**config.mk**
```make
export PLATFORM = asap7
export DESIGN_NAME = bit_serializer
export DESIGN_NICKNAME = d
export VERILOG_FILES = /design/src/rtl/bit_serializer.sv
export SDC_FILE = /design/constraint.sdc
export NUM_CORES = 1
export LEC_CHECK = 0
export BUFFER_PORTS_ARGS = -buffer_cell BUFx2_ASAP7_75t_R
export CAP_MARGIN = 0
export CORE_MARGIN = 3
export CORE_UTILIZATION = 45
export CORNER = WC
export CTS_BUF_LIST = BUFx16f_ASAP7_75t_R
export DETAILED_ROUTE_END_ITERATION = 6
export PLACE_DENSITY = 0.63
export SLEW_MARGIN = 20
export SYNTH_ARGS = -nofsm -noshare
export SYNTH_HDL_FRONTEND = slang
export SYNTH_SLANG_ARGS = --single-unit
```
**constraint.sdc**
```tcl
# times in ps, capacitances in fF
create_clock -name clk -period 360 [get_ports clk]
set_input_delay 36 -clock clk [delete_from_list [all_inputs] [get_ports clk]]
set_output_delay 36 -clock clk [all_outputs]
set_load 2 [all_outputs]
```
**src/rtl/bit_serializer.sv**
```systemverilog
// Parallel-to-serial shifter with valid/ready intake and stall; feeds a downstream sequence detector.
// Bit order: MSB first by default, LSB first when SER_LSB_FIRST_EN is defined.
module bit_serializer #(
  parameter int unsigned WIDTH = 8
) (
  input  logic             clk,
  input  logic             rst,
  input  logic [WIDTH-1:0] din,
  input  logic             din_valid,
  output logic             din_ready,
  input  logic             stall,
  output logic             x,
  output logic             x_valid,
  output logic             busy
);

  localparam int unsigned CW = (WIDTH > 1) ? $clog2(WIDTH) : 1;

  localparam logic [0:0] IDLE  = 1'b0;
  localparam logic [0:0] SHIFT = 1'b1;

  logic [0:0]       state, state_nxt;
  logic [CW-1:0]    cnt, cnt_nxt;
  logic [WIDTH-1:0] shreg, shreg_nxt;
  logic             x_nxt, x_valid_nxt, busy_nxt;

  logic             last_bit;
  logic             xfer;
  logic             load_bit, next_bit;
  logic [WIDTH-1:0] load_rest, shift_rest;

  // x always holds the bit in flight; shreg keeps only the bits still to come
`ifdef SER_LSB_FIRST_EN
  assign load_bit   = din[0];
  assign load_rest  = din >> 1;
  assign next_bit   = shreg[0];
  assign shift_rest = shreg >> 1;
`else
  assign load_bit   = din[WIDTH-1];
  assign load_rest  = din << 1;
  assign next_bit   = shreg[WIDTH-1];
  assign shift_rest = shreg << 1;
`endif

  assign last_bit  = (cnt == CW'(WIDTH - 1));
  assign din_ready = rst & ((state == IDLE) | (last_bit & ~stall));
  assign xfer      = din_valid & din_ready;

  // State and output registers
  always_ff @(posedge clk or negedge rst) begin
    if (!rst) begin
      state   <= IDLE;
      cnt     <= '0;
      shreg   <= '0;
      x       <= 1'b0;
      x_valid <= 1'b0;
      busy    <= 1'b0;
    end else begin
      state   <= state_nxt;
      cnt     <= cnt_nxt;
      shreg   <= shreg_nxt;
      x       <= x_nxt;
      x_valid <= x_valid_nxt;
      busy    <= busy_nxt;
    end
  end

  // Next-state and next-output logic
  always_comb begin
    state_nxt   = state;
    cnt_nxt     = cnt;
    shreg_nxt   = shreg;
    x_nxt       = x;
    x_valid_nxt = x_valid;

    case (state)
      IDLE: begin
        if (xfer) begin
          state_nxt   = SHIFT;
          cnt_nxt     = '0;
          shreg_nxt   = load_rest;
          x_nxt       = load_bit;
          x_valid_nxt = 1'b1;
        end
      end
      SHIFT: begin
        if (!stall) begin
          if (!last_bit) begin
            cnt_nxt   = cnt + CW'(1);
            shreg_nxt = shift_rest;
            x_nxt     = next_bit;
          end else if (xfer) begin
            cnt_nxt     = '0;
            shreg_nxt   = load_rest;
            x_nxt       = load_bit;
            x_valid_nxt = 1'b1;
          end else begin
            state_nxt   = IDLE;
            cnt_nxt     = '0;
            shreg_nxt   = '0;
            x_nxt       = 1'b0;
            x_valid_nxt = 1'b0;
          end
        end
      end
      default: begin
        state_nxt   = IDLE;
        cnt_nxt     = '0;
        shreg_nxt   = '0;
        x_nxt       = 1'b0;
        x_valid_nxt = 1'b0;
      end
    endcase

    busy_nxt = (state_nxt == SHIFT);
  end

endmodule

```
**asap7_excerpts/config.mk**
```make
# Some lines of asap7/config.mk
# A value set with ?= is a default, which the design's own settings replace.
export DONT_USE_CELLS          = *x1p*_ASAP7* *xp*_ASAP7*
export DONT_USE_CELLS          += SDF* ICG*
export PLACE_DENSITY ?= 0.60
export MIN_ROUTING_LAYER       ?= M2
export MIN_CLK_ROUTING_LAYER   ?= M4
export MAX_ROUTING_LAYER       ?= M7
```
**asap7_excerpts/tech.lef**
```lef
# Some lines of asap7/lef/asap7_tech_1x_201209.lef
LAYER M2
  TYPE ROUTING ;
  DIRECTION HORIZONTAL ;
  WIDTH 0.018 ;
  PITCH 0.045 0.036 ;
END M2
LAYER M3
  TYPE ROUTING ;
  DIRECTION VERTICAL ;
  PITCH 0.036 ;
  WIDTH 0.018 ;
END M3
LAYER M4
  TYPE ROUTING ;
  DIRECTION HORIZONTAL ;
  PITCH 0.048 ;
  WIDTH 0.024 ;
END M4
LAYER M5
  TYPE ROUTING ;
  DIRECTION VERTICAL ;
  PITCH 0.048 ;
  WIDTH 0.024 ;
END M5
LAYER M6
  TYPE ROUTING ;
  DIRECTION HORIZONTAL ;
  PITCH 0.064 ;
  WIDTH 0.032 ;
END M6
LAYER M7
  TYPE ROUTING ;
  DIRECTION VERTICAL ;
  PITCH 0.064 ;
  WIDTH 0.032 ;
  TYPE ROUTING ;
  DIRECTION VERTICAL ;
END M7
# Some lines of asap7/lef/asap7sc7p5t_28_R_1x_220121a.lef
SITE asap7sc7p5t
  CLASS CORE ;
  SIZE 0.054 BY 0.270 ;
END asap7sc7p5t
```
**asap7_excerpts/setRC.tcl**
```tcl
# Some lines of asap7/setRC.tcl
# Resistance in kohm and capacitance in fF, per um of wire. Final timing uses extracted values instead.
set_layer_rc -layer M2 -resistance 4.62311E-02 -capacitance 1.84542E-01
set_layer_rc -layer M3 -resistance 3.63251E-02 -capacitance 1.53955E-01
set_layer_rc -layer M4 -resistance 2.03083E-02 -capacitance 1.89434E-01
set_layer_rc -layer M5 -resistance 1.93005E-02 -capacitance 1.71593E-01
set_layer_rc -layer M6 -resistance 1.18619E-02 -capacitance 1.76146E-01
set_layer_rc -layer M7 -resistance 1.25311E-02 -capacitance 1.47030E-01
set_wire_rc -signal -resistance 3.23151E-02 -capacitance 1.73323E-01
set_wire_rc -clock -resistance 5.13971E-02 -capacitance 1.44549E-01
```
**asap7_excerpts/cells.lib**
```liberty
/* Excerpt of the cell library that the flow read, with its values unchanged. Cells: for some kinds
   of gate, the type with the most total area after synthesis. It also covers part of the worst
   setup path after layout. Some of that path's arcs have their delay table, with only the index
   points near the path's slews and loads. All files have the units and conditions of the first.
   Other cells, attributes and tables are omitted. */
/* asap7/lib/NLDM/asap7sc7p5t_AO_RVT_SS_nldm_211120.lib.gz */
library (asap7sc7p5t_AO_RVT_SS_nldm_211120) {
  delay_model : table_lookup;
  capacitive_load_unit (1,ff);
  leakage_power_unit : "1pW";
  time_unit : "1ps";
  voltage_unit : "1V";
  nom_temperature : 100;
  nom_voltage : 0.63;
  operating_conditions (PVT_0P63V_100C) {
    process : 1;
    temperature : 100;
    voltage : 0.63;
  }
  cell (AO211x2_ASAP7_75t_R) {
    area : 0.23328;
    leakage_power () {
      value : 2513.79;
    }
    pin (Y) {
      direction : output;
      function : "(A1 * A2) + (B) + (C)";
    }
    pin (A1) {
      direction : input;
      capacitance : 0.843544;
      rise_capacitance : 0.834482;
      fall_capacitance : 0.843544;
    }
    pin (A2) {
      direction : input;
      capacitance : 0.793978;
      rise_capacitance : 0.789468;
      fall_capacitance : 0.793978;
    }
    pin (B) {
      direction : input;
      capacitance : 0.768002;
      rise_capacitance : 0.759513;
      fall_capacitance : 0.768002;
    }
    pin (C) {
      direction : input;
      capacitance : 0.807729;
      rise_capacitance : 0.807729;
      fall_capacitance : 0.805662;
    }
  }
}
/* asap7/lib/NLDM/asap7sc7p5t_INVBUF_RVT_SS_nldm_220122.lib.gz */
library (asap7sc7p5t_INVBUF_RVT_SS_nldm_211120) {
  lu_table_template (delay_template_7x7_x1) {
    variable_1 : input_net_transition;
    variable_2 : total_output_net_capacitance;
  }
  cell (BUFx2_ASAP7_75t_R) {
    area : 0.0729;
    pin (Y) {
      direction : output;
      function : "A";
      timing () {
        related_pin : "A";
        timing_sense : positive_unate;
        timing_type : combinational;
        cell_rise (delay_template_7x7_x1) {
          index_1 ("10, 20, 40");
          index_2 ("1.44, 2.88");
          values ( \
            "26.3042, 31.6256", \
            "29.897, 35.1704", \
            "36.702, 41.9959" \
          );
        }
      }
    }
    pin (A) {
      direction : input;
      capacitance : 0.5065;
      rise_capacitance : 0.5065;
      fall_capacitance : 0.506375;
    }
  }
}
/* asap7/lib/NLDM/asap7sc7p5t_OA_RVT_SS_nldm_211120.lib.gz */
library (asap7sc7p5t_OA_RVT_SS_nldm_211120) {
  cell (OA21x2_ASAP7_75t_R) {
    area : 0.10206;
    leakage_power () {
      value : 2495.68;
    }
    pin (Y) {
      direction : output;
      function : "(A1 * B) + (A2 * B)";
    }
    pin (A1) {
      direction : input;
      capacitance : 0.513005;
      rise_capacitance : 0.508331;
      fall_capacitance : 0.513005;
    }
    pin (A2) {
      direction : input;
      capacitance : 0.542924;
      rise_capacitance : 0.542924;
      fall_capacitance : 0.542145;
    }
    pin (B) {
      direction : input;
      capacitance : 0.531608;
      rise_capacitance : 0.531608;
      fall_capacitance : 0.525547;
    }
  }
}
/* asap7/lib/NLDM/asap7sc7p5t_SEQ_RVT_SS_nldm_220123.lib */
library (asap7sc7p5t_SEQ_RVT_SS_nldm_220123) {
  lu_table_template (delay_template_7x7) {
    variable_1 : input_net_transition;
    variable_2 : total_output_net_capacitance;
  }
  cell (DFFASRHQNx1_ASAP7_75t_R) {
    area : 0.37908;
    leakage_power () {
      value : 4004.39;
    }
    pin (QN) {
      direction : output;
      function : "IQN";
      timing () {
        related_pin : "CLK";
        timing_sense : non_unate;
        timing_type : rising_edge;
        cell_fall (delay_template_7x7) {
          index_1 ("5, 10, 20");
          index_2 ("0.72, 1.44, 2.88");
          values ( \
            "80.3453, 89.6984, 103.894", \
            "82.1774, 91.5516, 105.75", \
            "85.879, 95.2297, 109.433" \
          );
        }
      }
    }
    pin (CLK) {
      direction : input;
      capacitance : 0.433982;
      rise_capacitance : 0.433982;
      fall_capacitance : 0.433396;
    }
    pin (D) {
      direction : input;
      capacitance : 0.527811;
      rise_capacitance : 0.527811;
      fall_capacitance : 0.521693;
    }
    pin (RESETN) {
      direction : input;
      capacitance : 0.704025;
      rise_capacitance : 0.704025;
      fall_capacitance : 0.701066;
    }
    pin (SETN) {
      direction : input;
      capacitance : 1.02641;
      rise_capacitance : 1.02641;
      fall_capacitance : 1.0259;
    }
    ff (IQN,IQNN) {
      clear : "!SETN";
      clocked_on : "CLK";
      next_state : "!D";
      preset : "!RESETN";
    }
  }
}
/* asap7/lib/NLDM/asap7sc7p5t_SIMPLE_RVT_SS_nldm_211120.lib.gz */
library (asap7sc7p5t_SIMPLE_RVT_SS_nldm_211120) {
  lu_table_template (delay_template_7x7_x1) {
    variable_1 : input_net_transition;
    variable_2 : total_output_net_capacitance;
  }
  cell (AND2x2_ASAP7_75t_R) {
    area : 0.08748;
    pin (Y) {
      direction : output;
      function : "(A * B)";
      timing () {
        related_pin : "B";
        timing_sense : positive_unate;
        timing_type : combinational;
        cell_rise (delay_template_7x7_x1) {
          index_1 ("40, 80");
          index_2 ("1.44, 2.88, 5.76");
          values ( \
            "39.1545, 44.7979, 54.791", \
            "48.3686, 54.1786, 64.3634" \
          );
        }
      }
    }
    pin (A) {
      direction : input;
      capacitance : 0.447496;
      rise_capacitance : 0.447496;
      fall_capacitance : 0.437154;
    }
    pin (B) {
      direction : input;
      capacitance : 0.490388;
      rise_capacitance : 0.489888;
      fall_capacitance : 0.490388;
    }
  }
  cell (AND4x2_ASAP7_75t_R) {
    area : 0.11664;
    leakage_power () {
      value : 2312.82;
    }
    pin (Y) {
      direction : output;
      function : "(A * B * C * D)";
    }
    pin (A) {
      direction : input;
      capacitance : 0.551918;
      rise_capacitance : 0.551509;
      fall_capacitance : 0.551918;
    }
    pin (B) {
      direction : input;
      capacitance : 0.510145;
      rise_capacitance : 0.510145;
      fall_capacitance : 0.500609;
    }
    pin (C) {
      direction : input;
      capacitance : 0.506516;
      rise_capacitance : 0.506516;
      fall_capacitance : 0.496073;
    }
    pin (D) {
      direction : input;
      capacitance : 0.524189;
      rise_capacitance : 0.524189;
      fall_capacitance : 0.512559;
    }
  }
  cell (NAND2x1_ASAP7_75t_R) {
    area : 0.08748;
    pin (Y) {
      direction : output;
      function : "(!A) + (!B)";
      timing () {
        related_pin : "B";
        timing_sense : negative_unate;
        timing_type : combinational;
        cell_rise (delay_template_7x7_x1) {
          index_1 ("10, 20, 40");
          index_2 ("1.44, 2.88");
          values ( \
            "18.9133, 28.3629", \
            "22.3197, 31.8669", \
            "29.3877, 39.2225" \
          );
        }
      }
    }
    pin (A) {
      direction : input;
      capacitance : 0.924899;
      rise_capacitance : 0.924899;
      fall_capacitance : 0.89242;
    }
    pin (B) {
      direction : input;
      capacitance : 0.924444;
      rise_capacitance : 0.924352;
      fall_capacitance : 0.924444;
    }
  }
  cell (OR4x1_ASAP7_75t_R) {
    area : 0.10206;
    pin (Y) {
      direction : output;
      function : "(A) + (B) + (C) + (D)";
      timing () {
        related_pin : "B";
        timing_sense : positive_unate;
        timing_type : combinational;
        cell_fall (delay_template_7x7_x1) {
          index_1 ("20, 40, 80");
          index_2 ("0.72, 1.44, 2.88");
          values ( \
            "56.2461, 62.5703, 72.6589", \
            "60.2463, 66.5584, 76.6712", \
            "68.0551, 74.5163, 84.7357" \
          );
        }
      }
    }
    pin (A) {
      direction : input;
      capacitance : 0.553988;
      rise_capacitance : 0.553988;
      fall_capacitance : 0.55117;
    }
    pin (B) {
      direction : input;
      capacitance : 0.50988;
      rise_capacitance : 0.503481;
      fall_capacitance : 0.50988;
    }
    pin (C) {
      direction : input;
      capacitance : 0.505853;
      rise_capacitance : 0.497947;
      fall_capacitance : 0.505853;
    }
    pin (D) {
      direction : input;
      capacitance : 0.524946;
      rise_capacitance : 0.515291;
      fall_capacitance : 0.524946;
    }
  }
}
```
Cells and area after synthesis, for the excerpt's cell types

Cells by type:

| library cell                  | count | area (µm²) |
|---|---|---|
| DFFASRHQNx1                   | 13    | 4.928 |
| AO211x2                       | 7     | 1.633 |
| AND4x2                        | 7     | 0.816 |
| OA21x2                        | 7     | 0.714 |
| AND2x2                        | 2     | 0.175 |
| BUFx2                         | 2     | 0.146 |
| OR4x1                         | 1     | 0.102 |
| NAND2x1                       | 1     | 0.087 |
| types not in the excerpt (18) | 49    | 4.461 |
| total                         | 89    | 13.064 |

Cell delays on the worst setup path of the routed design

With extracted wires. A load is pins plus wire; the timer also models wire resistance, so a delay can differ from the table's value at that load.

Kind: register to output
Launch clock arrival: 48.7 ps

Arc by arc:

| library cell | pins    | transitions | input wire delay (ps) | input slew (ps) | fanout | load (fF) | arc delay (ps) |
|---|---|---|---|---|---|---|---|
| DFFASRHQNx1  | CLK->QN | rise->fall  | 0.0                   | 12.4            | 3      | 1.95      | 97.3 |
| OR4x1        | B->Y    | fall->fall  | 0.2                   | 51.0            | 2      | 1.65      | 70.2 |
| NAND2x1      | B->Y    | fall->rise  | 0.1                   | 32.6            | 3      | 1.66      | 28.2 |
| AND2x2       | B->Y    | rise->rise  | 0.2                   | 41.9            | 1      | 0.54      | 36.1 |
| BUFx2        | A->Y    | rise->rise  | 0.0                   | 13.7            | 1      | 2.26      | 30.5 |

Data arrival time: 312.0 ps
Data required time: 324.0 ps
Setup slack: 12.0 ps

==> run_results.csv <==
group,metric,value,unit
hold_path,hp-class,"input pin to async pin",
global_route,wire_length_of_the_first_global_routing_pass,432,um
synth,postSynthCellCount,89,
job,max_cap_violations,0,
drt,post_drt_via_cell_ratio,5.78,
power_and_ir_drop,cellLeakagePower,160,nW
synth,synth_top_area_frac,0.377,
critical_path,cp_slowest_stage_delay,97,ps
drt,route.antenna.remaining_nets,0,
clock_tree,tritoncts.num_buffers,3,
floorplanning,ios,16,
synth,ys.warnings.count,1,
critical_path,timing_worst_setup_path_type,"flip-flop to output port",
synth,cell_area_after_technology_mapping,13.1,um^2
sta,layout_min_cycle_time,348,ps
drt,routedLengthm2,88,um
sta,timing.fmax,2870,MHz
layout,area_delta_synth_final,26.4,%
synth,ys_seq_area_frac,0.377,
critical_path,critical_path.max_fanout,3,
sta,setup-tns-final,0,ps
clock_tree,clk_path_buf_depth,2,
global_route,grt_overflow,0,
synth,yosys-top-cells-area,"DFFASRHQNx1, AO211x2, AND4x2",
global_route,track_usage,0.0272,
sta,final_min_period_over_clock_period,0.967,
critical_path,crit_path_top_delay_cell,"DFFASRHQNx1",
clock_tree,tritoncts,"done",
place,io_buffers,15,
synth,synth.ff_latch_count,13,
synth,synth_ff_type,"DFFASRHQNx1",
sta,finalSetupViolations,0,
sta,relSlewSlack,0.592,
drt,route.detailed.wl_per_inst,1.73,um
drt,wl_m4,26,um
critical_path,crit_arrival,312,ps
synth,synth_area_leader_cell,"DFFASRHQNx1",
floorplanning,starting_density_of_the_core,0.476,
drt,drc_errors,0,
global_route,number_of_global_route_vias_before_repair,918,
sta,fin_hold_ws,14.1,ps
sta,tightest_pin_transition,130,ps
clock_tree,clock-sinks,13,
power_and_ir_drop,power.ir.vdd_worst,6.85,mV
drt,detail_route.first_pass.iterations,3,
critical_path,worst_setup_path_start_kind,"flip-flop",
critical_path,list_of_cells_traversed_by_the_critical_path,"OR4x1 > NAND2x1 > AND2x2 > BUFx2",
floorplanning,fp.dieH,11.4,um
floorplanning,dieArea,130,um^2
sta,timing.clock.skew,1.36,ps
drt,routed_wirelength,274,um
sta,final.setup.worst_slack,12.0,ps
clock_tree,clk-insertion-delay-late,49,ps
global_route,grt_start_max_net_pins,12,
layout,post_layout_nonfiller_instances,158,
clock_tree,ctsRootBufferMaster,"BUFx16f",
floorplanning,core_area,27.4,um^2
layout,layout.nets,133,
drt,detailroute.via_count,914,
layout,antenna-diode-count,0,
critical_path,critical_path.endpoint_type,"output port",
place,post-place-ws,23.0,ps
floorplanning,rows,19,
sta,finalHoldViolCount,0,
layout,fraction_of_layout_cells_with_a_size_suffix_above_1,0.467,
synth,average_cell_area_after_synthesis,0.147,um^2
place,place_congestion,0.477,
sta,rsz_0062_raised_after_global_routing,"false",
synth,synth-async-reset-ratio,1.00,
sta,report.final.slew_viol_count,0,
place,dp_cells,151,
place,dp.final_hpwl,210,um
floorplanning,die_width,11.4,um
run_status,result_of_the_run,"complete, no violations",
power_and_ir_drop,power_per_cell_area,12900,nW/um^2
critical_path,worst_ep_required_time,324,ps
synth,synthDistinctLibCells,26,
drt,initialDrtViolationCount,14,
clock_tree,clock_transition_at_the_registers_of_the_reported_paths,12,ps
drt,dr_wl_m3,133,um
clock_tree,cts.htree.levels,1,
synth,synth_common_cells,"DFFASRHQNx1, INVx1, AND3x1",
[kinds of logic (layout without fill, tap and decap cells)]
kind of cell | after synthesis | after routing | share of synthesized area
AND/OR/NAND/NOR | 31 | 31 | 0.246
flip-flops | 13 | 13 | 0.377
other | 1 | 13 | 0.00335
buffers and inverters | 22 | 41 | 0.117
AO/OA/AOI/OAI | 22 | 22 | 0.257
[placed cells by master, fill, tap and decap left out]
master	count
AND2x2	2
AND3x1	9
AND4x2	7
AO211x2	7
AO21x1	3
AO22x1	1
AO31x2	1
AO32x1	2
AO33x2	1
BUFx16f	3
BUFx2	23
BUFx3	1
DFFASRHQNx1	13
INVx1	13
INVx2	1
NAND2x1	1
NAND3x1	2
NOR2x1	3
NOR3x1	1
OA21x2	7
OR2x2	1
OR3x1	2
OR3x2	1
OR4x1	1
OR5x2	1
TIEHIx1	13
[repair_timing]
action | CTS | global route
gates resized for setup | 1 | 0
hold buffers | 1 | 0
setup buffers | 2 | 0
hold endpoints to repair | 5 | 0
endpoints found under the setup margin | 1 | 0
[power breakdown]
part | switching, mW | internal (mW)
Combinational | 0.0493 | 0.0472
Clock | 0.0147 | 0.0453
Sequential | 0.00622 | 0.0498
[stage by stage]
step / total power, mW / cell area (um^2) / util
after floorplan: 0.144 / 13.6 / -
after global placement: 0.148 / 15.3 / 0.557
after detailed placement: 0.150 / 15.3 / 0.557
after CTS: 0.214 / 16.5 / 0.602
after global routing: 0.221 / 16.5 / 0.602
final: 0.213 / 16.5 / 0.602
[registers in the layout (all words and copies together) (netlist names)]
name,flops
state,1
cnt,3
x,1
x_valid,1
shreg,7
[metal layers]
| metal | global-route usage | part of all wire | up-vias |
|---|---|---|---|
| M7 | 0 | 0 | - |
| M6 | 0 | 0 | 0 |
| M5 | 0.0156 | 0.091 | 0 |
| M4 | 0.0167 | 0.095 | 14 |
| M3 | 0.0542 | 0.49 | 39 |
| M2 | 0.0467 | 0.32 | 497 |
| M1 | - | - | 364 |
[worst max-delay path: cells and delay by family (launching register included)]
kind / cells / cell delay (ps)
and+or+nand+nor: 3 / 134
DFF: 1 / 97
buffers and inverters: 1 / 31
[worst paths after layout]
check / start / depth (start not counted) / slack (ps) / endpoint
worst min register to register: x_valid / 2 / 102 / x_valid
worst max register to register: state / 4 / 18 / x
worst max-delay path: cnt[1] / 4 / 12 / din_ready
worst min-delay path: rst / 2 / 14 / cnt[1]
max in group asynchronous: rst / 3 / 265 / shreg[4]
min in group clk: din[0] / 2 / 30 / shreg[1]
[area by class of cell]
type | count | area [um^2]
fill | 161 | 10.9
clock inverter | 1 | 0.0437
multi-input combinational | 53 | 6.56
sequential | 13 | 4.93
timing repair buffer | 24 | 1.76
inverter | 13 | 0.583
tap | 38 | 1.11
tie | 13 | 0.569
clock buffer | 3 | 0.962
Note: power is estimated with default switching activity, not from simulation.
